This run uses the IHP SG13G2 PDK with a modified .lib file. The gates' delay, capacitance and power values were changed, so the results differ from those of the original IHP SG13G2. The other PDK files (.lef, .gds, wire RC) are unchanged.

===== config.mk =====
export PLATFORM = ihp-sg13g2
export DESIGN_NAME = hello_seq_ctrl_flat
export DESIGN_NICKNAME = d
export VERILOG_FILES = /design/src/rtl/hello_pkg.sv /design/src/rtl/hello_seq_ctrl_if.sv /design/src/rtl/hello_seg_rom.sv /design/src/rtl/hello_seq_ctrl.sv /design/src/flat_wrapper.sv
export SDC_FILE = /design/constraint.sdc
export NUM_CORES = 1
export LEC_CHECK = 0
export BUFFER_PORTS_ARGS = -buffer_cell sg13g2_buf_2
export CAP_MARGIN = 20
export CORE_MARGIN = 24
export CORE_UTILIZATION = 32
export CTS_CLUSTER_DIAMETER = 150
export DETAILED_ROUTE_END_ITERATION = 8
export GPL_ROUTABILITY_DRIVEN = 0
export HOLD_SLACK_MARGIN = 0.15
export LIB_FILES = /design/modified/sg13g2_stdcell_typ_1p20V_25C.lib
export PLACE_DENSITY_LB_ADDON = 0.25
export SLEW_MARGIN = 20
export SYNTH_ARGS = -nofsm -noshare
export SYNTH_HDL_FRONTEND = slang
export SYNTH_SLANG_ARGS = --single-unit
export TNS_END_PERCENT = 1

===== constraint.sdc =====
create_clock -name ck -period 2.1 [get_ports ck]
set_input_delay 0.315 -clock ck [delete_from_list [all_inputs] [get_ports ck]]
set_output_delay 0.315 -clock ck [all_outputs]
set_load 0.02 [all_outputs]

===== src/rtl/hello_pkg.sv =====
// Shared types and constants for the HELLO seven-segment sequencing path.
package hello_pkg;

    // Controller states, 2-bit encoding.
    typedef enum logic [1:0] {
        IDLE = 2'd0,
        RUN  = 2'd1,
        DONE = 2'd2
    } state_t;

    // Character indices in display order; blank closes each word.
    localparam logic [2:0] IDX_BLANK = 3'd0;
    localparam logic [2:0] IDX_H     = 3'd1;
    localparam logic [2:0] IDX_E     = 3'd2;
    localparam logic [2:0] IDX_L1    = 3'd3;
    localparam logic [2:0] IDX_L2    = 3'd4;
    localparam logic [2:0] IDX_O     = 3'd5;

    // Active-low segment codes.
    localparam logic [7:0] SEG_BLANK = 8'hFF;
    localparam logic [7:0] SEG_H     = 8'h89;
    localparam logic [7:0] SEG_E     = 8'h86;
    localparam logic [7:0] SEG_L     = 8'hC7;
    localparam logic [7:0] SEG_O     = 8'hC0;

    // Step to the following character; O wraps to the trailing blank.
    function automatic logic [2:0] next_idx(input logic [2:0] cur);
        return (cur == IDX_O) ? IDX_BLANK : cur + 3'd1;
    endfunction

endpackage


===== src/rtl/hello_seq_ctrl_if.sv =====
// Requester-side handshake and display outputs of the HELLO controller.
interface hello_seq_ctrl_if;
    logic       start;
    logic       pause;
    logic       stop;
    logic [7:0] seg;
    logic [2:0] idx;
    logic       busy;
    logic       done;

    // Board control logic drives the buttons and watches status.
    modport master (output start, pause, stop, input seg, idx, busy, done);
    // The controller consumes the buttons and produces status/display.
    modport slave  (input start, pause, stop, output seg, idx, busy, done);
endinterface


===== src/rtl/hello_seg_rom.sv =====
// Combinational character-index to active-low segment decoder.
module hello_seg_rom
    import hello_pkg::*;
(
    input  logic [2:0] idx,
    output logic [7:0] seg
);

    // Decode the index; unused codes 6 and 7 show blank.
    always_comb begin
        // NOTE: assigning a default before the case keeps every path driven, so no latch is inferred.
        seg = SEG_BLANK;
        case (idx)
            IDX_H:  seg = SEG_H;
            IDX_E:  seg = SEG_E;
            IDX_L1: seg = SEG_L;
            IDX_L2: seg = SEG_L;
            IDX_O:  seg = SEG_O;
            default: seg = SEG_BLANK;
        endcase
    end

endmodule


===== src/rtl/hello_seq_ctrl.sv =====
// Start/pause/stop playback sequencer for the HELLO display: each character
// dwells DIV cycles and the word repeats REPS times before a done pulse.
module hello_seq_ctrl
    import hello_pkg::*;
#(
    parameter int unsigned DIV  = 4,
    parameter int unsigned REPS = 2
) (
    input  logic            ck,
    input  logic            rs,
    hello_seq_ctrl_if.slave bus
);

    localparam int unsigned   DW         = (DIV > 1) ? $clog2(DIV) : 1;
    localparam logic [DW-1:0] DWELL_LAST = DW'(DIV - 1);
    localparam logic [7:0]    REP_LAST   = 8'(REPS - 1);

    state_t        state;
    logic [DW-1:0] dwell;
    logic [7:0]    rep;
    logic [2:0]    idx_q;
    logic          busy_q;
    logic          done_q;
    logic [7:0]    seg_w;

    // Segment pattern follows the registered index with no extra latency.
    hello_seg_rom u_rom (
        .idx (idx_q),
        .seg (seg_w)
    );

    assign bus.seg  = seg_w;
    assign bus.idx  = idx_q;
    assign bus.busy = busy_q;
    assign bus.done = done_q;

    // Single-process FSM with registered outputs; in RUN stop beats pause beats advance.
    always_ff @(posedge ck) begin
        // NOTE: sequential state uses non-blocking assignments so every register sees pre-edge values.
        if (rs) begin
            state  <= IDLE;
            idx_q  <= IDX_BLANK;
            dwell  <= '0;
            rep    <= '0;
            busy_q <= 1'b0;
            done_q <= 1'b0;
        end else begin
            case (state)
                IDLE: begin
                    done_q <= 1'b0;
                    if (bus.start) begin
                        state  <= RUN;
                        idx_q  <= IDX_H;
                        dwell  <= '0;
                        rep    <= '0;
                        busy_q <= 1'b1;
                    end
                end
                RUN: begin
                    if (bus.stop) begin
                        state  <= IDLE;
                        idx_q  <= IDX_BLANK;
                        dwell  <= '0;
                        rep    <= '0;
                        busy_q <= 1'b0;
                    end else if (!bus.pause) begin
                        if (dwell == DWELL_LAST) begin
                            dwell <= '0;
                            if (idx_q == IDX_BLANK) begin
                                if (rep == REP_LAST) begin
                                    state  <= DONE;
                                    busy_q <= 1'b0;
                                    done_q <= 1'b1;
                                end else begin
                                    rep   <= rep + 8'd1;
                                    idx_q <= IDX_H;
                                end
                            end else begin
                                idx_q <= next_idx(idx_q);
                            end
                        end else begin
                            dwell <= dwell + 1'b1;
                        end
                    end
                end
                DONE: begin
                    state  <= IDLE;
                    done_q <= 1'b0;
                    rep    <= '0;
                end
                default: begin
                    state  <= IDLE;
                    idx_q  <= IDX_BLANK;
                    dwell  <= '0;
                    rep    <= '0;
                    busy_q <= 1'b0;
                    done_q <= 1'b0;
                end
            endcase
        end
    end

endmodule


===== src/flat_wrapper.sv =====
// flat-port wrapper written by rule: the top's interface ports become plain ports
module hello_seq_ctrl_flat import hello_pkg::*;
#(
    parameter int unsigned DIV  = 4,
    parameter int unsigned REPS = 2
)
  (ck, rs, bus_start, bus_pause, bus_stop, bus_seg, bus_idx, bus_busy, bus_done);
  hello_seq_ctrl_if bus_i ();
  input  logic ck;
  input  logic rs;
  input wire logic [$bits(bus_i.start)-1:0] bus_start;
  input wire logic [$bits(bus_i.pause)-1:0] bus_pause;
  input wire logic [$bits(bus_i.stop)-1:0] bus_stop;
  output wire logic [$bits(bus_i.seg)-1:0] bus_seg;
  output wire logic [$bits(bus_i.idx)-1:0] bus_idx;
  output wire logic [$bits(bus_i.busy)-1:0] bus_busy;
  output wire logic [$bits(bus_i.done)-1:0] bus_done;
  assign bus_i.start = bus_start;
  assign bus_i.pause = bus_pause;
  assign bus_i.stop = bus_stop;
  assign bus_seg = bus_i.seg;
  assign bus_idx = bus_i.idx;
  assign bus_busy = bus_i.busy;
  assign bus_done = bus_i.done;
  hello_seq_ctrl #(.DIV(DIV), .REPS(REPS)) u_core (.ck(ck), .rs(rs), .bus(bus_i));
endmodule

===== ihp-sg13g2_excerpts/config.mk =====
# Some lines of ihp-sg13g2/config.mk
# The design's config.mk overrides what is set with ?=.
export DONT_USE_CELLS += \
sg13g2_lgcp_1 \
sg13g2_sighold \
sg13g2_slgcp_1 \
sg13g2_dfrbp_2
export IO_PLACER_V ?= Metal2
export IO_PLACER_H ?= Metal3
export CORE_MARGIN ?= 17.5
export PLACE_DENSITY ?= 0.65
export MIN_ROUTING_LAYER    ?= Metal2
export MAX_ROUTING_LAYER    ?= Metal5

===== ihp-sg13g2_excerpts/tech.lef =====
# Some lines of ihp-sg13g2/lef/sg13g2_tech.lef
LAYER Metal2
  TYPE ROUTING ;
  DIRECTION VERTICAL ;
  PITCH 0.48 ;
  WIDTH 0.20 ;
END Metal2
LAYER Metal3
  TYPE ROUTING ;
  DIRECTION HORIZONTAL ;
  PITCH 0.42 ;
  WIDTH 0.20 ;
END Metal3
LAYER Metal4
  TYPE ROUTING ;
  DIRECTION VERTICAL ;
  PITCH 0.48 ;
  WIDTH 0.20 ;
END Metal4
LAYER Metal5
  TYPE ROUTING ;
  DIRECTION HORIZONTAL ;
  PITCH 0.42 ;
  WIDTH 0.20 ;
END Metal5
# Some lines of ihp-sg13g2/lef/sg13g2_stdcell.lef
SITE CoreSite
  CLASS CORE ;
  SIZE 0.48 BY 3.78 ;
END CoreSite

===== ihp-sg13g2_excerpts/setRC.tcl =====
# Some lines of ihp-sg13g2/setRC.tcl
# kohm/um and pF/um, for estimates until the routed wires are extracted.
set_layer_rc -layer Metal2 -resistance 2.53519E-03 -capacitance 1.69121E-04
set_layer_rc -layer Metal3 -resistance 1.54329E-03 -capacitance 1.82832E-04
set_layer_rc -layer Metal4 -resistance 6.31424E-04 -capacitance 1.66454E-04
set_layer_rc -layer Metal5 -resistance 6.84051E-04 -capacitance 8.57431E-05
set_wire_rc -signal -resistance 2.07259E-03 -capacitance 1.73072E-04
set_wire_rc -clock -resistance 2.48603E-03 -capacitance 1.44812E-04

===== ihp-sg13g2_excerpts/modified/cells.lib =====
/* modified .lib: these are not the original PDK's values */
/* An excerpt, not the whole library; the values are the modified ones that the flow read. Cells:
   for some kinds of gate, the type with the most instances after synthesis (run 1). It also covers
   part of the worst setup path after synthesis (run 1). Delay tables are given for some arcs of
   that path, cut to the rows and columns near its slews and loads. Where several tables fit an
   arc's edges, the slowest sets its delay; tables that set no delay on this path are left out. The
   other tables are samples, cut to their first index points. Other cells, attributes and tables are
   omitted. */
/* /design/modified/sg13g2_stdcell_typ_1p20V_25C.lib (modified) */
library (sg13g2_stdcell_typ_1p20V_25C) {
  delay_model : table_lookup;
  capacitive_load_unit (1,pf);
  leakage_power_unit : "1pW";
  time_unit : "1ns";
  voltage_unit : "1V";
  input_threshold_pct_fall : 50;
  input_threshold_pct_rise : 50;
  nom_voltage : 1.2;
  output_threshold_pct_fall : 50;
  output_threshold_pct_rise : 50;
  slew_lower_threshold_pct_fall : 20;
  slew_lower_threshold_pct_rise : 20;
  slew_upper_threshold_pct_fall : 80;
  slew_upper_threshold_pct_rise : 80;
  power_lut_template (POWER_7x7ds1) {
    variable_1 : input_transition_time;
    variable_2 : total_output_net_capacitance;
  }
  lu_table_template (TIMING_DELAY_7x7ds1) {
    variable_1 : input_net_transition;
    variable_2 : total_output_net_capacitance;
  }
  power_lut_template (passive_POWER_7x1ds1) {
    variable_1 : input_transition_time;
  }
  cell (sg13g2_a21o_1) {
    area : 12.7008;
    pin (X) {
      direction : "output";
      function : "((A1*A2)+B1)";
      timing () {
        related_pin : "A1";
        timing_sense : positive_unate;
        timing_type : combinational;
        when : "!B1";
        cell_rise (TIMING_DELAY_7x7ds1) {
          index_1 ("0.0186, 0.0966");
          index_2 ("0.001, 0.0234, 0.039");
          values ( \
            "0.0831918, 0.156004, 0.201337", \
            "0.120142, 0.193083, 0.238395" \
          );
        }
      }
    }
    pin (A1) {
      direction : "input";
      capacitance : 0.0032611;
    }
    pin (A2) {
      direction : "input";
      capacitance : 0.00336881;
    }
    pin (B1) {
      direction : "input";
      capacitance : 0.00315796;
    }
  }
  cell (sg13g2_a21oi_1) {
    area : 9.072;
    cell_leakage_power : 174.005;
    pin (Y) {
      direction : "output";
      function : "!((A1*A2)+B1)";
      timing () {
        related_pin : "A2";
        timing_sense : negative_unate;
        timing_type : combinational;
        cell_rise (TIMING_DELAY_7x7ds1) {
          index_1 ("0.0186, 0.0966, 0.174");
          index_2 ("0.001, 0.0234");
          values ( \
            "0.0565939, 0.192045", \
            "0.0856182, 0.226226", \
            "0.10314, 0.2549" \
          );
        }
      }
      internal_power () {
        related_pin : "B1";
        rise_power (POWER_7x7ds1) {
          index_1 ("0.0186, 0.0966");
          index_2 ("0.001, 0.0234, 0.039");
          values ( \
            "0.00185202, 0.00222153, 0.00218744", \
            "0.00180293, 0.00201601, 0.00205567" \
          );
        }
      }
    }
    pin (A1) {
      direction : "input";
      capacitance : 0.0036167;
    }
    pin (A2) {
      direction : "input";
      capacitance : 0.00365939;
    }
    pin (B1) {
      direction : "input";
      capacitance : 0.00345395;
    }
  }
  cell (sg13g2_and3_1) {
    area : 12.7008;
    cell_leakage_power : 139.329;
    pin (X) {
      direction : "output";
      function : "(A*B*C)";
      timing () {
        related_pin : "A";
        timing_sense : positive_unate;
        timing_type : combinational;
        cell_rise (TIMING_DELAY_7x7ds1) {
          index_1 ("0.0186, 0.0966, 0.174");
          index_2 ("0.001, 0.0234");
          values ( \
            "0.132154, 0.243297", \
            "0.178899, 0.290792", \
            "0.212928, 0.327078" \
          );
        }
      }
    }
    pin (A) {
      direction : "input";
      capacitance : 0.00311894;
    }
    pin (B) {
      direction : "input";
      capacitance : 0.00309272;
    }
    pin (C) {
      direction : "input";
      capacitance : 0.00310265;
    }
  }
  cell (sg13g2_buf_1) {
    area : 7.2576;
    cell_leakage_power : 82.7377;
    pin (X) {
      direction : "output";
      function : "A";
    }
    pin (A) {
      direction : "input";
      capacitance : 0.00312348;
    }
  }
  cell (sg13g2_buf_2) {
    area : 9.072;
    pin (X) {
      direction : "output";
      function : "A";
      timing () {
        related_pin : "A";
        timing_sense : positive_unate;
        timing_type : combinational;
        cell_rise (TIMING_DELAY_7x7ds1) {
          index_1 ("0.0186, 0.0966");
          index_2 ("0.001, 0.0468, 0.078");
          values ( \
            "0.0824204, 0.185517, 0.249851", \
            "0.137457, 0.242143, 0.306407" \
          );
        }
      }
    }
    pin (A) {
      direction : "input";
      capacitance : 0.00361458;
    }
  }
  cell (sg13g2_dfrbpq_1) {
    area : 48.9888;
    cell_leakage_power : 755.564;
    pin (Q) {
      direction : "output";
      function : "IQ";
      timing () {
        related_pin : "CLK";
        timing_sense : non_unate;
        timing_type : rising_edge;
        cell_rise (TIMING_DELAY_7x7ds1) {
          index_1 ("0.0186, 0.0966");
          index_2 ("0.001, 0.0234, 0.039");
          values ( \
            "0.303245, 0.429819, 0.513852", \
            "0.376133, 0.503822, 0.58808" \
          );
        }
      }
    }
    pin (CLK) {
      direction : "input";
      capacitance : 0.00310204;
      internal_power () {
        rise_power (passive_POWER_7x1ds1) {
          index_1 ("0.0186, 0.0966, 0.174");
          values ( \
            "0.0101631, 0.00980766, 0.00983195" \
          );
        }
      }
    }
    pin (D) {
      direction : "input";
      capacitance : 0.00158997;
    }
    pin (RESET_B) {
      direction : "input";
      capacitance : 0.00569706;
    }
    ff (IQ,IQN) {
      clear : "RESET_B'";
      clocked_on : "CLK";
      next_state : "D";
    }
  }
  cell (sg13g2_inv_1) {
    area : 5.4432;
    cell_leakage_power : 47.8824;
    pin (Y) {
      direction : "output";
      function : "!(A)";
      timing () {
        related_pin : "A";
        timing_sense : negative_unate;
        timing_type : combinational;
        cell_rise (TIMING_DELAY_7x7ds1) {
          index_1 ("0.0186, 0.0966, 0.174");
          index_2 ("0.001, 0.0234, 0.039");
          values ( \
            "0.0289962, 0.119705, 0.180673", \
            "0.0561651, 0.179604, 0.243002", \
            "0.0697376, 0.227052, 0.297844" \
          );
        }
      }
    }
    pin (A) {
      direction : "input";
      capacitance : 0.00395708;
    }
  }
  cell (sg13g2_mux2_1) {
    area : 18.144;
    cell_leakage_power : 273.436;
    pin (X) {
      direction : "output";
      function : "(!S*A0)+(S*A1)";
      timing () {
        related_pin : "A0";
        timing_sense : positive_unate;
        timing_type : combinational;
        cell_rise (TIMING_DELAY_7x7ds1) {
          index_1 ("0.0186, 0.0966, 0.174");
          index_2 ("0.001, 0.0234, 0.039");
          values ( \
            "0.132196, 0.250364, 0.32464", \
            "0.191621, 0.310345, 0.384783", \
            "0.232058, 0.352277, 0.426955" \
          );
        }
      }
    }
    pin (A0) {
      direction : "input";
      capacitance : 0.00316983;
    }
    pin (A1) {
      direction : "input";
      capacitance : 0.00328846;
    }
    pin (S) {
      direction : "input";
      capacitance : 0.00575735;
    }
  }
  cell (sg13g2_nand2_1) {
    area : 7.2576;
    cell_leakage_power : 109.682;
    pin (Y) {
      direction : "output";
      function : "!(A*B)";
    }
    pin (A) {
      direction : "input";
      capacitance : 0.0031168;
    }
    pin (B) {
      direction : "input";
      capacitance : 0.00321637;
    }
  }
  cell (sg13g2_nand4_1) {
    area : 10.8864;
    pin (Y) {
      direction : "output";
      function : "!(A*B*C*D)";
      timing () {
        related_pin : "D";
        timing_sense : negative_unate;
        timing_type : combinational;
        cell_fall (TIMING_DELAY_7x7ds1) {
          index_1 ("0.0186, 0.0966, 0.174");
          index_2 ("0.001, 0.0234, 0.039");
          values ( \
            "0.112821, 0.35481, 0.521477", \
            "0.14796, 0.39438, 0.561537", \
            "0.17204, 0.426273, 0.594162" \
          );
        }
      }
    }
    pin (A) {
      direction : "input";
      capacitance : 0.00310071;
    }
    pin (B) {
      direction : "input";
      capacitance : 0.00325117;
    }
    pin (C) {
      direction : "input";
      capacitance : 0.0032714;
    }
    pin (D) {
      direction : "input";
      capacitance : 0.00323929;
    }
  }
  cell (sg13g2_nor2_1) {
    area : 7.2576;
    cell_leakage_power : 82.0943;
    pin (Y) {
      direction : "output";
      function : "!(A+B)";
      timing () {
        related_pin : "A";
        timing_sense : negative_unate;
        timing_type : combinational;
        cell_rise (TIMING_DELAY_7x7ds1) {
          index_1 ("0.0186, 0.0966");
          index_2 ("0.001, 0.0234, 0.039");
          values ( \
            "0.0528544, 0.217875, 0.330997", \
            "0.0826694, 0.25709, 0.370592" \
          );
        }
      }
    }
    pin (A) {
      direction : "input";
      capacitance : 0.00343597;
    }
    pin (B) {
      direction : "input";
      capacitance : 0.00329854;
    }
  }
  cell (sg13g2_o21ai_1) {
    area : 9.072;
    cell_leakage_power : 112.71;
    pin (Y) {
      direction : "output";
      function : "!((A1+A2)*B1)";
      timing () {
        related_pin : "A1";
        timing_sense : negative_unate;
        timing_type : combinational;
        cell_rise (TIMING_DELAY_7x7ds1) {
          index_1 ("0.0186, 0.0966");
          index_2 ("0.001, 0.0234, 0.039");
          values ( \
            "0.0688467, 0.230336, 0.340914", \
            "0.0982087, 0.263713, 0.374582" \
          );
        }
      }
      internal_power () {
        related_pin : "B1";
        rise_power (POWER_7x7ds1) {
          index_1 ("0.0186, 0.0966, 0.174");
          index_2 ("0.001, 0.0234, 0.039");
          values ( \
            "0.00177792, 0.00231708, 0.00230907", \
            "0.00161691, 0.00206929, 0.0021102", \
            "0.00177258, 0.00191743, 0.00206058" \
          );
        }
      }
    }
    pin (A1) {
      direction : "input";
      capacitance : 0.00495618;
    }
    pin (A2) {
      direction : "input";
      capacitance : 0.00491068;
    }
    pin (B1) {
      direction : "input";
      capacitance : 0.00471816;
    }
  }
  cell (sg13g2_or2_1) {
    area : 9.072;
    pin (X) {
      direction : "output";
      function : "(A+B)";
      timing () {
        related_pin : "A";
        timing_sense : positive_unate;
        timing_type : combinational;
        cell_rise (TIMING_DELAY_7x7ds1) {
          index_1 ("0.174, 0.3294");
          index_2 ("0.001, 0.0234");
          values ( \
            "0.176245, 0.277296", \
            "0.228282, 0.332176" \
          );
        }
      }
    }
    pin (A) {
      direction : "input";
      capacitance : 0.00340687;
    }
    pin (B) {
      direction : "input";
      capacitance : 0.00317003;
    }
  }
  cell (sg13g2_or3_2) {
    area : 14.5152;
    cell_leakage_power : 236.835;
    pin (X) {
      direction : "output";
      function : "(A+B+C)";
      timing () {
        related_pin : "C";
        timing_sense : positive_unate;
        timing_type : combinational;
        cell_fall (TIMING_DELAY_7x7ds1) {
          index_1 ("0.174, 0.3294");
          index_2 ("0.001, 0.0468, 0.078");
          values ( \
            "0.306169, 0.443835, 0.505464", \
            "0.372017, 0.513474, 0.575607" \
          );
        }
      }
    }
    pin (A) {
      direction : "input";
      capacitance : 0.00356825;
    }
    pin (B) {
      direction : "input";
      capacitance : 0.00347973;
    }
    pin (C) {
      direction : "input";
      capacitance : 0.00330746;
    }
  }
  cell (sg13g2_tiehi) {
    area : 7.2576;
    cell_leakage_power : 67.3567;
    pin (L_HI) {
      direction : "output";
      function : "1";
    }
  }
  cell (sg13g2_xnor2_1) {
    area : 14.5152;
    cell_leakage_power : 284.36;
    pin (Y) {
      direction : "output";
      function : "!(A^B)";
      timing () {
        related_pin : "A";
        timing_sense : non_unate;
        timing_type : combinational;
        cell_rise (TIMING_DELAY_7x7ds1) {
          index_1 ("0.0186, 0.0966");
          index_2 ("0.001, 0.0234, 0.039");
          values ( \
            "0.0805062, 0.275894, 0.408994", \
            "0.121268, 0.323503, 0.457141" \
          );
        }
      }
    }
    pin (A) {
      direction : "input";
      capacitance : 0.00837647;
    }
    pin (B) {
      direction : "input";
      capacitance : 0.00758158;
    }
  }
}

# results with the modified .lib
# Word-level counts from Yosys, hierarchy flattened

Cells that the tools add are included.

Add/subtract/negate cells: 3
Multipliers: 0
Div/mod/pow operators: 0
Order comparisons: 0
Equal/unequal tests: 16
Shift operators: 0
Muxes and demuxes: 35
Bitwise logic cells: 4
Reductions and logical operators: 10

Operators by type and width:

| cell                  | count |
|---|---|
| $mux W8               | 6 |
| $pmux W7 S4           | 1 |
| $mux W3               | 7 |
| $mux W2               | 10 |
| $reduce_and A5 Y1     | 4 |
| $pmux W8 S2           | 1 |
| $ne A3 B2 Y1 const B  | 3 |
| $pmux W3 S3           | 1 |
| $add A8 B1 Y8 const B | 1 |
| $eq A8 B1 Y1 const B  | 1 |
| $eq A3 B2 Y1 const B  | 2 |
| $eq A3 B3 Y1 const B  | 2 |
| $mux W1               | 6 |
| $ne A3 B3 Y1 const B  | 2 |
| $pmux W2 S3           | 1 |
| $reduce_and A6 Y1     | 1 |
| $eq A2 B2 Y1 const B  | 2 |
| $ne A4 B4 Y1 const B  | 1 |
| $not A1 Y1            | 4 |
| $pmux W2 S2           | 1 |
| $reduce_or A2 Y1      | 2 |
| $add A3 B1 Y3 const B | 1 |
| $eq A3 B1 Y1 const B  | 1 |
| $logic_not A3 Y1      | 1 |
| other kinds (6)       | 6 |

Flip-flop bits (word level): 17
Latch bits: 0
Memory bits (writable): 0
Bits in read-only memories: 0
Logic and storage cells: 74
Memories: 0

# Logic depth before layout (Yosys ltp)

Gate-level depths: netlist (run 1).

Depth in word-level cells: 7
Gate-level depth with buffers: 6
Gate-level depth less buffers: 5

# Cells and area by module

Synthesis (run 1) repeated with hierarchy kept, for this count alone.

Cells, all modules: 133
Area, all modules: 1944.9 um^2

By module, submodules not included:

| module         | instances | cells each | area each (um^2) | sequential area each (um^2) |
|---|---|---|---|---|
| hello_seq_ctrl | 1         | 120        | 1819.7           | 832.8 |
| hello_seg_rom  | 1         | 13         | 125.2            | 0.0 |

# Least setup slack after synthesis (run 1)

OpenSTA, ideal clock, no wires.

Path kind: reg-to-reg
From: register u_core.state[0]
To: register u_core.rep[3]
Library setup time: 0.253 ns
Arrival: 1.594 ns
Required time: 1.847 ns
Slack: 0.254 ns
Stages on the path, launching flop included: 7
Buffers on the path: 1
Clock period less this slack: 1.846 ns
Cell sequence: dfrbpq_1 or2_1 a21o_1 buf_2 nand4_1 or3_2 a21oi_1

Cells in the longest elaborated chain, start to end: 3

RTL lines:

| what                                                    | RTL line             | text |
|---|---|---|
| start: declaration                                      | hello_seq_ctrl.sv:18 | `state_t state;` |
| start signal: assignment                                | hello_seq_ctrl.sv:41 | `state <= IDLE;` |
| start signal: assignment                                | hello_seq_ctrl.sv:52 | `state <= RUN;` |
| start signal: assignment                                | hello_seq_ctrl.sv:61 | `state <= IDLE;` |
| $eq A2 B1 Y1 / $logic_not A2 Y1 (equally long branches) | hello_seq_ctrl.sv:48 | `case (state)` |
| $ne A3 B3 Y1 (no line) (tied with other cells)          | n/a                  |  |
| $reduce_and A5 Y1 (no line)                             | n/a                  |  |
| end signal: assignment                                  | hello_seq_ctrl.sv:75 | `rep <= rep + 8'd1;` |
| end: declaration                                        | hello_seq_ctrl.sv:20 | `logic [7:0] rep;` |

Several ways; a longest one is shown, not always the timed one.
A chain may end at the register's enable or synchronous reset.

# Final worst setup path (run 1)

From: register u_core.rep[3]
To: register u_core.rep[7]

Cells in the longest elaborated chain, start to end: 7

RTL lines:

| what          | RTL line             | text |
|---|---|---|
| $add A8 B1 Y8 | hello_seq_ctrl.sv:75 |  |
| $mux W8       | hello_seq_ctrl.sv:70 | `if (rep == REP_LAST) begin` |
| $mux W8       | hello_seq_ctrl.sv:69 | `if (idx_q == IDX_BLANK) begin` |
| $mux W8       | hello_seq_ctrl.sv:67 | `if (dwell == DWELL_LAST) begin` |
| $mux W8       | hello_seq_ctrl.sv:66 | `end else if (!bus.pause) begin` |
| $mux W8       | hello_seq_ctrl.sv:60 | `if (bus.stop) begin` |
| $pmux W8 S2   | hello_seq_ctrl.sv:48 |  |

Several ways; a longest one is shown, not always the timed one. The select of a mux whose other input is x is not followed.

# Use of the excerpt's cells after synthesis (run 1)

Instances and area:

| cell                          | count | area (um^2) |
|---|---|---|
| dfrbpq_1                      | 17    | 832.8 |
| a21oi_1                       | 15    | 136.1 |
| o21ai_1                       | 14    | 127.0 |
| nand2_1                       | 12    | 87.1 |
| nor2_1                        | 8     | 58.1 |
| inv_1                         | 5     | 27.2 |
| or3_2                         | 4     | 58.1 |
| and3_1                        | 4     | 50.8 |
| nand4_1                       | 4     | 43.5 |
| buf_1                         | 4     | 29.0 |
| a21o_1                        | 3     | 38.1 |
| mux2_1                        | 2     | 36.3 |
| xnor2_1                       | 1     | 14.5 |
| buf_2                         | 1     | 9.1 |
| or2_1                         | 1     | 9.1 |
| tiehi                         | 1     | 7.3 |
| types not in the excerpt (16) | 31    | 355.6 |
| total                         | 127   | 1919.6 |

# Worst setup path after synthesis (run 1), arc by arc

OpenSTA, ideal clock, no wires.

Path kind: reg-to-reg
Clock arrival at the launching flip-flop: 0.0000 ns

Arcs:

| cell     | timing arc | edges      | slew at the input (ns) | output load (pF) | arc delay (ns) | arrival at the output (ns) |
|---|---|---|---|---|---|---|
| dfrbpq_1 | CLK->Q     | rise->rise | 0.0000                 | 0.0328           | 0.4627         | 0.4627 |
| or2_1    | A->X       | rise->rise | 0.2730                 | 0.0068           | 0.2362         | 0.6989 |
| a21o_1   | A1->X      | rise->rise | 0.0690                 | 0.0037           | 0.1158         | 0.8147 |
| buf_2    | A->X       | rise->rise | 0.0394                 | 0.0265           | 0.1547         | 0.9694 |
| nand4_1  | D->Y       | rise->fall | 0.0956                 | 0.0078           | 0.2224         | 1.1917 |
| or3_2    | C->X       | fall->fall | 0.1961                 | 0.0036           | 0.3234         | 1.5151 |
| a21oi_1  | A2->Y      | fall->rise | 0.0678                 | 0.0016           | 0.0785         | 1.5936 |

Arrival: 1.5936 ns
Required time: 1.8472 ns
Slack: 0.2536 ns

# results with the modified .lib
==> results of run 1 <==
critical path, stage by stage, from the launching register on:
cell,delay [ns]
sg13g2_dfrbpq_1,0.40
sg13g2_buf_1,0.19
sg13g2_and3_1,0.24
sg13g2_and3_1,0.25
sg13g2_nand4_1,0.23
sg13g2_or4_2,0.38
sg13g2_o21ai_1,0.05
power by group through the flow:
stage	Sequential, mW	Combinational, mW	Clock [mW]
2_1_floorplan	0.430	0.0591	0
3_3_place_gp	0.427	0.0907	0
3_5_place_dp	0.427	0.0910	0
4_1_cts	0.420	0.0913	0.183
5_1_grt	0.421	0.103	0.197
6_report	0.420	0.0915	0.177
flip-flops by register name, indices dropped and copies added, names as in the netlist:
| register | flops |
|---|---|
| u_core.bus.busy | 1 |
| u_core.bus.done | 1 |
| u_core.bus.idx | 3 |
| u_core.dwell | 2 |
| u_core.rep | 8 |
| u_core.state | 2 |
layout make-up:
class	instances	area [sq um]
repair buffers	32	264.9
fillers	373	3204
inverters	5	27.22
tie cells	18	130.6
clock buffers	8	94.35
flip-flops and latches	17	834.6
multi-input cells	98	994.3
metrics by stage:
step | power (mW) | util (%) | area [sq um]
final | 0.6886 | 42.27 | 2346
after global placement | 0.5178 | 40.44 | 2244
after CTS | 0.6942 | 42.17 | 2341
after floorplan | 0.4889 | - | 2043
after detailed placement | 0.5183 | 40.44 | 2244
after global routing | 0.7214 | 42.27 | 2346
synthesized netlist by cell type:
cell,instances,area [sq um]
sg13g2_nand3_1,7,63.50
sg13g2_xnor2_1,1,14.52
sg13g2_nand2_1,12,87.09
sg13g2_inv_1,5,27.22
sg13g2_nand2b_1,3,27.22
sg13g2_mux2_1,2,36.29
sg13g2_a21oi_1,15,136.1
sg13g2_dfrbpq_1,17,832.8
sg13g2_or2_1,1,9.072
sg13g2_and3_1,4,50.80
sg13g2_or3_1,2,25.40
sg13g2_buf_8,1,23.59
sg13g2_or4_1,1,14.52
sg13g2_and4_1,1,14.52
sg13g2_or3_2,4,58.06
sg13g2_nor4_2,1,21.77
sg13g2_or4_2,1,16.33
sg13g2_tiehi,1,7.258
sg13g2_a22oi_1,1,10.85
sg13g2_a21oi_2,1,14.52
sg13g2_buf_1,4,29.03
sg13g2_buf_2,1,9.072
sg13g2_a221oi_1,1,14.52
sg13g2_nor3_1,2,18.14
sg13g2_nand3b_1,1,12.70
sg13g2_nor2_1,8,58.06
sg13g2_nor4_1,3,32.66
sg13g2_o21ai_1,14,127.0
sg13g2_nand4_1,4,43.55
sg13g2_and2_1,1,9.072
sg13g2_a21o_1,3,38.10
sg13g2_nor2b_1,4,36.29
routing by layer:
| metal | vias to the layer above | global-route usage, % | wire length, um |
|---|---|---|---|
| Metal2 | 453 | 9.005 | 1992 |
| Metal3 | 20 | 5.339 | 1608 |
| Metal1 | 551 | - | - |
| Metal5 | - | 0 | 0 |
| Metal4 | 0 | 0 | 99 |
logic make-up after synthesis:
family,Yosys count
buffers and inverters,11
xor gates and xnor gates,1
AOI/OAI and AO/OA,35
muxes,2
other,1
and+or+nand+nor,60
DFF,17
cells in the final DEF (no fill, tap or decap), types with 7 or more instances in the layout:
cell type         n
sg13g2_a21oi_1   15
sg13g2_buf_1     17
sg13g2_nor2_1     8
sg13g2_tiehi     18
sg13g2_nand2_1   11
sg13g2_dfrbpq_1  16
sg13g2_nand3_1    7
sg13g2_o21ai_1   14
sg13g2_buf_2     18
final timing paths:
check	start	end	slack, ns	cells after the start
worst max-delay path	u_core.rep[3]	u_core.rep[7]	0.13	6
worst min-delay path	bus_pause	u_core.bus.idx[0]	0.39	3
worst max register to register	u_core.rep[3]	u_core.rep[7]	0.13	6
worst min register to register	u_core.bus.busy	u_core.bus.busy	0.56	2
timing repair:
| item | 4_1_cts | 5_1_grt |
|---|---|---|
| resized for setup | 1 | 2 |
| pin swaps | 0 | 1 |
| setup endpoints to repair | 1 | 3 |
==> tab_implementation.tex, run 1 <==
\begin{tabular}{lr}
\hline
Metric & Value \\
\hline
\multicolumn{2}{l}{\textbf{Routing}} \\
\quad Detailed-route DRC error count & 0 \\
\quad 1st-pass router iterations & 4 \\
\quad Final WL & 3700 um \\
\quad Detailed-route vias per instance & $\sim$5.8 \\
\quad Vias & $\sim$1000 \\
\quad Starting DRC count in detailed routing & just under 70 \\
\quad Post-detailed-route count of antenna-violating nets & 0 \\
\quad Routed WL per cell & approximately 21 um \\
\multicolumn{2}{l}{\textbf{Power and ir drop}} \\
\quad Share of total power consumed by net switching & a little under a quarter \\
\quad Worst ir drop on vdd & roughly 0.0021 V \\
\quad Power density over the cells & between 200 and 300 nW/um\^{}2 \\
\quad Clk pwr share & between 20\% and 30\% \\
\quad Cell-internal power & between 0.5 and 0.6 mW \\
\quad Logic pwr share & between 10\% and 20\% \\
\quad Fraction of power consumed by sequential logic & around 61\% \\
\quad Power spent charging and discharging nets & between 0.15 and 0.2 mW \\
\quad Leakage power summed over all cells & between 200 and 250 nW \\
\multicolumn{2}{l}{\textbf{Setup path}} \\
\quad Type of origin of the critical path & flop \\
\quad CP endpoint kind & flop \\
\quad Largest driver fanout on the critical path & 3 \\
\quad Worst path required time & 2.16 ns \\
\quad WS Path Type & reg -> reg \\
\quad Data arrival time of the critical path & $\sim$2 ns \\
\multicolumn{2}{l}{\textbf{STA}} \\
\quad Setup repair after global routing missed its margin & no \\
\quad Number of endpoints failing setup at the final stage & 0 \\
\quad Maximum operating frequency & roughly 510 MHz \\
\quad Pins Over Slew Limit & 0 \\
\quad Clock tree skew after final layout & between 0.01 and 0.015 ns \\
\quad Time the worst path needs with I/O delays and setup & between 1.5 and 2 ns \\
\quad Final worst hold slack & roughly 0.39 ns \\
\quad Slew at the pin closest to its max-slew limit & a little under 0.3 ns \\
\quad Final Hold Fails & 0 \\
\quad Post-route setup TNS & 0 ns \\
\quad Fin crit share & between 90\% and 100\% \\
\quad Pins over their fanout limit & 0 \\
\quad Headroom to the max-slew limit & between 80\% and 90\% \\
\quad Least setup slack across all paths after layout & about 0.13 ns \\
\multicolumn{2}{l}{\textbf{Synth}} \\
\quad Post-synthesis xor/xnor area fraction & less than 1\% \\
\quad Post-synthesis sequential element count & 17 \\
\quad Distinct cell type count of the synthesized netlist & 32 \\
\quad Synthesized netlist cell count & 127 \\
\quad Main combinational cell family by area after synthesis & simple AND/OR/NAND/NOR gates \\
\quad Mean post-synth cell area & about 15 sq um \\
\quad Sequential cell area fraction in the yosys report & between 40\% and 50\% \\
\quad Total standard cell area after synthesis & between 1500 and 2000 sq um \\
\quad Multiplexer fraction of the synthesized cell area & under 10\% \\
\quad Synthesized-area fraction occupied by ao, oa, aoi and oai cells & approximately 18\% \\
\quad Total of warnings raised by yosys & 1 \\
\quad Simple-gate share of the synthesized area & between 30\% and 40\% \\
\multicolumn{2}{l}{\textbf{Global route}} \\
\quad Largest net degree at the start of global routing & 9 \\
\quad Global-route wire length before repair & 6040 um \\
\quad Number of global-route vias before repair & slightly above 1000 \\
\quad Total routing resource utilization after global routing & roughly 3.5\% \\
\quad Total grt overflow & 0 \\
\quad Number of antenna violations at the first check in global routing & 0 \\
\multicolumn{2}{l}{\textbf{Floorplanning}} \\
\quad Core region area & about 5600 sq um \\
\quad Initial Util & about a third \\
\quad Io pins & 18 \\
\quad Std cell rows & 19 \\
\quad Die W & 125.5 um \\
\quad Tapcells & 0 \\
\quad Die height & between 100 and 150 um \\
\quad Full die area & $\sim$16000 sq um \\
\multicolumn{2}{l}{\textbf{Clocking}} \\
\quad CTS sink cnt & 17 \\
\quad Clock insertion delay at the later pin of the skew report & roughly 0.31 ns \\
\quad Clock tree from TritonCTS & built \\
\quad Post-CTS setup-driven buffer insertion count & 0 \\
\quad Worst-case clock buffer depth & 2 \\
\quad Clock input transition at the sequential cells of the worst setup and hold paths & approximately 0.06 ns \\
\quad CTS Buf Count & 5 \\
\quad Hold-fix buffers at CTS & 0 \\
\quad CTS H-Tree Depth & 2 \\
\quad Buffer type at the clock tree root & sg13g2\_buf\_4 \\
\multicolumn{2}{l}{\textbf{Cells and area}} \\
\quad Area overhead of the layout relative to synthesis & 22.21\% \\
\quad Final Instance Count excl. Fillers & 178 \\
\quad Diode insertion count for antenna repair & 0 \\
\quad Proportion of layout cells with a drive suffix above 1 & 17.98\% \\
\quad Layout Nets & $\sim$180 \\
\multicolumn{2}{l}{\textbf{Job}} \\
\quad Max-cap viol count & 0 \\
\multicolumn{2}{l}{\textbf{Placement}} \\
\quad Count of input and output buffers & 16 \\
\quad Placed wire-length estimate after detailed placement & between 2000 and 3000 um \\
\quad Cell count after placement & 170 \\
\quad Worst Setup Slack post-DPL & around 0.15 ns \\
\multicolumn{2}{l}{\textbf{Outcome}} \\
\quad Outcome & finished clean \\
\multicolumn{2}{l}{\textbf{Hold path}} \\
\quad Kind of path behind the tightest hold check & in -> reg \\
\hline
\end{tabular}
(Power assumes the default switching activity.)
==> run 2: changes to the inputs <==
Settings changed: CTS_BUF_LIST set to sg13g2_buf_16.
# results with the modified .lib
==> tab_implementation.tex, run 2 (synthesis results as in run 1) <==
\begin{tabular}{lr}
\hline
Metric & Value \\
\hline
\multicolumn{2}{l}{\textbf{Clocking}} \\
\quad Hold-fix buffers at CTS & 0 \\
\quad CTS sink cnt & 17 \\
\quad Clock insertion delay at the later pin of the skew report & between 0.2 and 0.25 ns \\
\quad Buffer type at the clock tree root & sg13g2\_buf\_16 \\
\quad Clock tree from TritonCTS & built \\
\quad CTS H-Tree Depth & 2 \\
\quad CTS Buf Count & 5 \\
\quad Worst-case clock buffer depth & 2 \\
\quad Clock input transition at the sequential cells of the worst setup and hold paths & approximately 0.030 ns \\
\multicolumn{2}{l}{\textbf{Routing}} \\
\quad Routed length on Metal3 & around 1700 um \\
\quad Routed WL per cell & 21.02 um \\
\quad Vias & approximately 1000 \\
\quad Post-detailed-route count of antenna-violating nets & 0 \\
\quad Final WL & around 3700 um \\
\quad Metal2 Wirelength & about 2000 um \\
\quad Detailed-route vias per instance & a little under 6 \\
\quad Detailed-route DRC error count & 0 \\
\quad Metal4 wire length & around 80 um \\
\quad Starting DRC count in detailed routing & 84 \\
\quad 1st-pass router iterations & 4 \\
\multicolumn{2}{l}{\textbf{Job}} \\
\quad Max-cap viol count & 0 \\
\multicolumn{2}{l}{\textbf{Floorplanning}} \\
\quad Die height & approximately 130 um \\
\quad Full die area & roughly 16000 sq um \\
\quad Std cell rows & 19 \\
\quad Tapcells & 0 \\
\quad Die W & approximately 130 um \\
\quad Core region area & approximately 5600 sq um \\
\quad Initial Util & approximately a third \\
\quad Io pins & 18 \\
\multicolumn{2}{l}{\textbf{Global route}} \\
\quad Global-route wire length before repair & between 6000 and 7000 um \\
\quad Largest net degree at the start of global routing & 9 \\
\quad Total grt overflow & 0 \\
\quad Total routing resource utilization after global routing & under 10\% \\
\quad Number of antenna violations at the first check in global routing & 0 \\
\quad Number of global-route vias before repair & between 1000 and 1500 \\
\multicolumn{2}{l}{\textbf{STA}} \\
\quad Fin crit share & between 90\% and 100\% \\
\quad Setup repair after global routing missed its margin & no \\
\quad Headroom to the max-slew limit & roughly 90\% \\
\quad Maximum operating frequency & around 510 MHz \\
\quad Number of endpoints failing setup at the final stage & 0 \\
\quad Final Hold Fails & 0 \\
\quad Time the worst path needs with I/O delays and setup & a little under 2 ns \\
\quad Pins Over Slew Limit & 0 \\
\quad Slew at the pin closest to its max-slew limit & 0.2855 ns \\
\quad Post-route setup TNS & 0 ns \\
\quad Pins over their fanout limit & 0 \\
\quad Clock tree skew after final layout & approximately 0.0020 ns \\
\quad Least setup slack across all paths after layout & between 0.1 and 0.15 ns \\
\multicolumn{2}{l}{\textbf{Setup path}} \\
\quad Register-to-register setup slack & 0.14 ns \\
\quad WS Path Type & reg -> reg \\
\quad CP endpoint kind & flop \\
\quad Worst path required time & roughly 2.1 ns \\
\quad Type of origin of the critical path & flop \\
\quad Largest driver fanout on the critical path & 3 \\
\quad Depth of the worst register-to-register path & 6 \\
\quad Data arrival time of the critical path & just under 2 ns \\
\quad Reg-to-reg critical path endpoint & u\_core.rep[7] \\
\quad Start of the worst register-to-register path & u\_core.rep[3] \\
\multicolumn{2}{l}{\textbf{Cells and area}} \\
\quad Proportion of layout cells with a drive suffix above 1 & between 15 and 20\% \\
\quad Layout Nets & between 150 and 200 \\
\quad Core utilization of the finished layout & 44.92\% \\
\quad Top register by number of flip-flops & u\_core.rep \\
\quad Diode insertion count for antenna repair & 0 \\
\quad Max reg flops & 8 \\
\quad Area overhead of the layout relative to synthesis & 29.87\% \\
\quad Commonest cells after routing, fill and taps aside & 18 x sg13g2\_tiehi, 18 x sg13g2\_buf\_2, 17 x sg13g2\_dfrbpq\_1 \\
\multicolumn{2}{l}{\textbf{Outcome}} \\
\quad Outcome & finished clean \\
\multicolumn{2}{l}{\textbf{Hold path}} \\
\quad Hold Path Sink & u\_core.bus.idx[0] \\
\quad Hold depth & 3 \\
\quad Hold Startpoint & bus\_pause \\
\quad Kind of path behind the tightest hold check & in -> reg \\
\multicolumn{2}{l}{\textbf{Placement}} \\
\quad Count of input and output buffers & 16 \\
\quad Placed wire-length estimate after detailed placement & just under 3000 um \\
\quad Worst Setup Slack post-DPL & 0.1512 ns \\
\multicolumn{2}{l}{\textbf{Power and ir drop}} \\
\quad Worst ir drop on vdd & roughly 0.0021 V \\
\quad Leakage power summed over all cells & 229.8 nW \\
\quad Power density over the cells & 381.4 nW/um\^{}2 \\
\hline
\end{tabular}
==> run 2: layout make-up <==
cell class	instances	area (sq um)
multi-input combinational	98	994.3
sequential	17	832.8
inverter	5	27.22
fill	355	3057
clock inverter	3	16.33
clock buffer	5	226.8
tie	18	130.6
timing repair buffer	32	264.9
==> run 2: how the worst max path moves through the flow <==
stage | from | to | slack, ns | cells after the start
after floorplan | u_core.state[0] | u_core.rep[3] | 0.25 | 6
after global placement | u_core.rep[4] | u_core.bus.busy | 0.20 | 6
after detailed placement | u_core.rep[4] | u_core.bus.busy | 0.15 | 6
after CTS | u_core.bus.idx[1] | bus_seg[0] | 0.06 | 5
after global routing | u_core.rep[4] | u_core.rep[4] | 0.005 | 6
final | u_core.rep[3] | u_core.rep[7] | 0.14 | 6
==> run 2: routing by layer <==
metal / share of wire (%) / track usage [%] / vias up
Metal5: 0 / 0 / -
Metal2: 54 / 9.182 / 455
Metal1: - / - / 554
Metal3: 44 / 5.611 / 18
Metal4: 2.1 / 0 / 0
==> run 2: worst max-delay path, stage by stage (launching register included) <==
cell	delay [ns]
sg13g2_dfrbpq_1	0.38
sg13g2_buf_1	0.19
sg13g2_and3_1	0.24
sg13g2_and3_1	0.24
sg13g2_nand4_1	0.22
sg13g2_or4_2	0.38
sg13g2_o21ai_1	0.06
==> run 2: through the flow <==
stage / power (mW) / hold slack [ns] / instance area (sq um) / instances
6_report: 0.9509 / 0.4767 / 2493 / 178
5_1_grt: 0.9860 / 0.5242 / 2493 / 178
4_1_cts: 0.9597 / 0.4679 / 2488 / 178
3_5_place_dp: 0.5183 / 0.5382 / 2244 / 170
3_3_place_gp: 0.5178 / 0.5138 / 2244 / 170
2_1_floorplan: 0.4889 / 0.4021 / 2043 / 144
==> run 2: report_power, final <==
part | internal, mW | switching (mW)
Sequential | 0.414 | 0.00870
Combinational | 0.0287 | 0.0623
Clock | 0.290 | 0.146
==> run 2: what timing repair did <==
action	CTS	global route
setup endpoints to repair	0	1
gates resized for setup	0	2
hold endpoints to repair	0	0
setup buffers	0	0
==> run 3: changes to the inputs <==
Settings changed: CELL_PAD_IN_SITES_DETAIL_PLACEMENT set to 0, CELL_PAD_IN_SITES_GLOBAL_PLACEMENT set to 1.
# results with the modified .lib
==> tab_implementation.tex, run 3 (synthesis results as in run 1) <==
\begin{tabular}{lr}
\hline
Metric & Value \\
\hline
\multicolumn{2}{l}{\textbf{Cells and area}} \\
\quad Proportion of layout cells with a drive suffix above 1 & about a fifth \\
\quad Core utilization of the finished layout & between 40 and 50\% \\
\quad Diode insertion count for antenna repair & 0 \\
\quad Commonest cells after routing, fill and taps aside & 18 x sg13g2\_tiehi, 18 x sg13g2\_buf\_2, 15 x sg13g2\_a21oi\_1, 15 x sg13g2\_dfrbpq\_1, 14 x sg13g2\_o21ai\_1 \\
\quad Layout Nets & between 150 and 200 \\
\quad Area overhead of the layout relative to synthesis & 30.06\% \\
\quad Top register by number of flip-flops & u\_core.rep \\
\quad Max reg flops & 8 \\
\multicolumn{2}{l}{\textbf{Power and ir drop}} \\
\quad Logic pwr share & about a tenth \\
\quad Worst ir drop on vdd & 0.005397 V \\
\quad Leakage power summed over all cells & about 230 nW \\
\quad Fraction of power consumed by sequential logic & 44.7\% \\
\quad Clk pwr share & a little under half \\
\quad Share of total power consumed by net switching & a little under a quarter \\
\quad Power spent charging and discharging nets & around 0.21 mW \\
\quad Power density over the cells & between 300 and 400 nW/um\^{}2 \\
\quad Post-route total power & around 0.95 mW \\
\quad Cell-internal power & roughly 0.73 mW \\
\multicolumn{2}{l}{\textbf{STA}} \\
\quad Pins Over Slew Limit & 0 \\
\quad Setup repair after global routing missed its margin & no \\
\quad Final Hold Fails & 0 \\
\quad Slew at the pin closest to its max-slew limit & $\sim$0.28 ns \\
\quad Fin crit share & between 90\% and 100\% \\
\quad Post-route setup TNS & 0 ns \\
\quad Time the worst path needs with I/O delays and setup & roughly 1.9 ns \\
\quad Pins over their fanout limit & 0 \\
\quad Maximum operating frequency & slightly above 500 MHz \\
\quad Clock tree skew after final layout & 0.001034 ns \\
\quad Number of endpoints failing setup at the final stage & 0 \\
\quad Final worst hold slack & roughly 0.37 ns \\
\quad Headroom to the max-slew limit & about nine tenths \\
\quad Least setup slack across all paths after layout & between 0.15 and 0.2 ns \\
\multicolumn{2}{l}{\textbf{Floorplanning}} \\
\quad Core region area & between 5000 and 6000 sq um \\
\quad Io pins & 18 \\
\quad Die W & about 130 um \\
\quad Tapcells & 0 \\
\quad Die height & 125.5 um \\
\quad Initial Util & around 35\% \\
\quad Std cell rows & 19 \\
\quad Full die area & between 15000 and 20000 sq um \\
\multicolumn{2}{l}{\textbf{Routing}} \\
\quad Vias & a little under 1000 \\
\quad Post-detailed-route count of antenna-violating nets & 0 \\
\quad Final WL & about 3800 um \\
\quad Detailed-route DRC error count & 0 \\
\quad Starting DRC count in detailed routing & 26 \\
\quad 1st-pass router iterations & 4 \\
\quad Routed WL per cell & 21.23 um \\
\quad Detailed-route vias per instance & $\sim$5.6 \\
\multicolumn{2}{l}{\textbf{Clocking}} \\
\quad CTS sink cnt & 17 \\
\quad Clock insertion delay at the later pin of the skew report & about 0.22 ns \\
\quad Buffer type at the clock tree root & sg13g2\_buf\_16 \\
\quad Clock input transition at the sequential cells of the worst setup and hold paths & $\sim$0.030 ns \\
\quad CTS Buf Count & 5 \\
\quad Hold-fix buffers at CTS & 0 \\
\quad Number of cells upsized or downsized after cts & 0 \\
\quad CTS H-Tree Depth & 2 \\
\quad Worst-case clock buffer depth & 2 \\
\quad Post-CTS setup-driven buffer insertion count & 0 \\
\quad Clock tree from TritonCTS & built \\
\multicolumn{2}{l}{\textbf{Setup path}} \\
\quad Largest driver fanout on the critical path & 6 \\
\quad WS Path Type & reg -> reg \\
\quad Reg-to-reg critical path endpoint & u\_core.rep[3] \\
\quad Type of origin of the critical path & flop \\
\quad Data arrival time of the critical path & 1.89 ns \\
\quad Worst path required time & 2.06 ns \\
\quad Worst setup path start & u\_core.rep[3] \\
\quad Register-to-register setup slack & 0.18 ns \\
\quad Start of the worst register-to-register path & u\_core.rep[3] \\
\quad CP endpoint kind & flop \\
\quad Depth of the worst register-to-register path & 6 \\
\quad Last element of the critical path & u\_core.rep[3] \\
\multicolumn{2}{l}{\textbf{Global route}} \\
\quad Number of global-route vias before repair & roughly 1100 \\
\quad Largest net degree at the start of global routing & 9 \\
\quad Total routing resource utilization after global routing & about 3.6\% \\
\quad Number of antenna violations at the first check in global routing & 0 \\
\quad Total grt overflow & 0 \\
\quad Global-route wire length before repair & around 6300 um \\
\multicolumn{2}{l}{\textbf{Outcome}} \\
\quad Outcome & finished clean \\
\multicolumn{2}{l}{\textbf{Placement}} \\
\quad Placed wire-length estimate after detailed placement & around 3000 um \\
\quad Count of input and output buffers & 16 \\
\quad Worst Setup Slack post-DPL & approximately 0.15 ns \\
\multicolumn{2}{l}{\textbf{Job}} \\
\quad Max-cap viol count & 0 \\
\multicolumn{2}{l}{\textbf{Hold path}} \\
\quad Hold Startpoint & rs \\
\quad Kind of path behind the tightest hold check & in -> reg \\
\quad Hold depth & 2 \\
\hline
\end{tabular}
## run 3: final cells by class
| class | instances | area (sq um) |
|---|---|---|
| clock buffer | 5 | 226.8 |
| clock inverter | 3 | 16.33 |
| tie | 18 | 130.6 |
| fill | 348 | 3054 |
| timing repair buffer | 31 | 257.6 |
| sequential | 17 | 836.4 |
| inverter | 5 | 27.22 |
| multi-input combinational | 98 | 1002 |
## run 3: power by group through the flow
stage / Sequential (mW) / Clock [mW] / Combinational, mW
after CTS: 0.423 / 0.443 / 0.0930
final: 0.424 / 0.433 / 0.0914
after global routing: 0.425 / 0.461 / 0.102
after floorplan: 0.430 / 0 / 0.0591
after global placement: 0.427 / 0 / 0.0925
after detailed placement: 0.427 / 0 / 0.0924
## run 3: how the worst min path moves through the flow
stage,endpoint,slack (ns)
2_1_floorplan,u_core.dwell[1],0.40
3_3_place_gp,u_core.bus.busy,0.52
3_5_place_dp,u_core.bus.busy,0.53
4_1_cts,u_core.dwell[1],0.36
5_1_grt,u_core.bus.idx[0],0.38
6_report,u_core.dwell[1],0.37
## run 3: metrics by stage
stage	instance area, sq um	cells
floorplan	2043	144
global placement	2237	169
detailed placement	2237	169
CTS	2480	177
global route	2497	177
finish	2497	177
## run 3: critical path: stages (launching register included)
cell and delay [ns]:
sg13g2_dfrbpq_1 0.41, sg13g2_nor4_2 0.25, sg13g2_nand4_1 0.30, sg13g2_a21oi_2 0.20, sg13g2_buf_2 0.24, sg13g2_or3_2 0.20, sg13g2_a21oi_1 0.07
## run 3: per-layer routing
metal | wire, um | global-route usage [%] | share of wire (%) | vias up
Metal4 | 37 | 0 | 0.98 | 0
Metal2 | 2039 | 8.476 | 54 | 432
Metal3 | 1680 | 6.154 | 45 | 6
Metal5 | 0 | 0 | 0 | -
Metal1 | - | - | - | 554
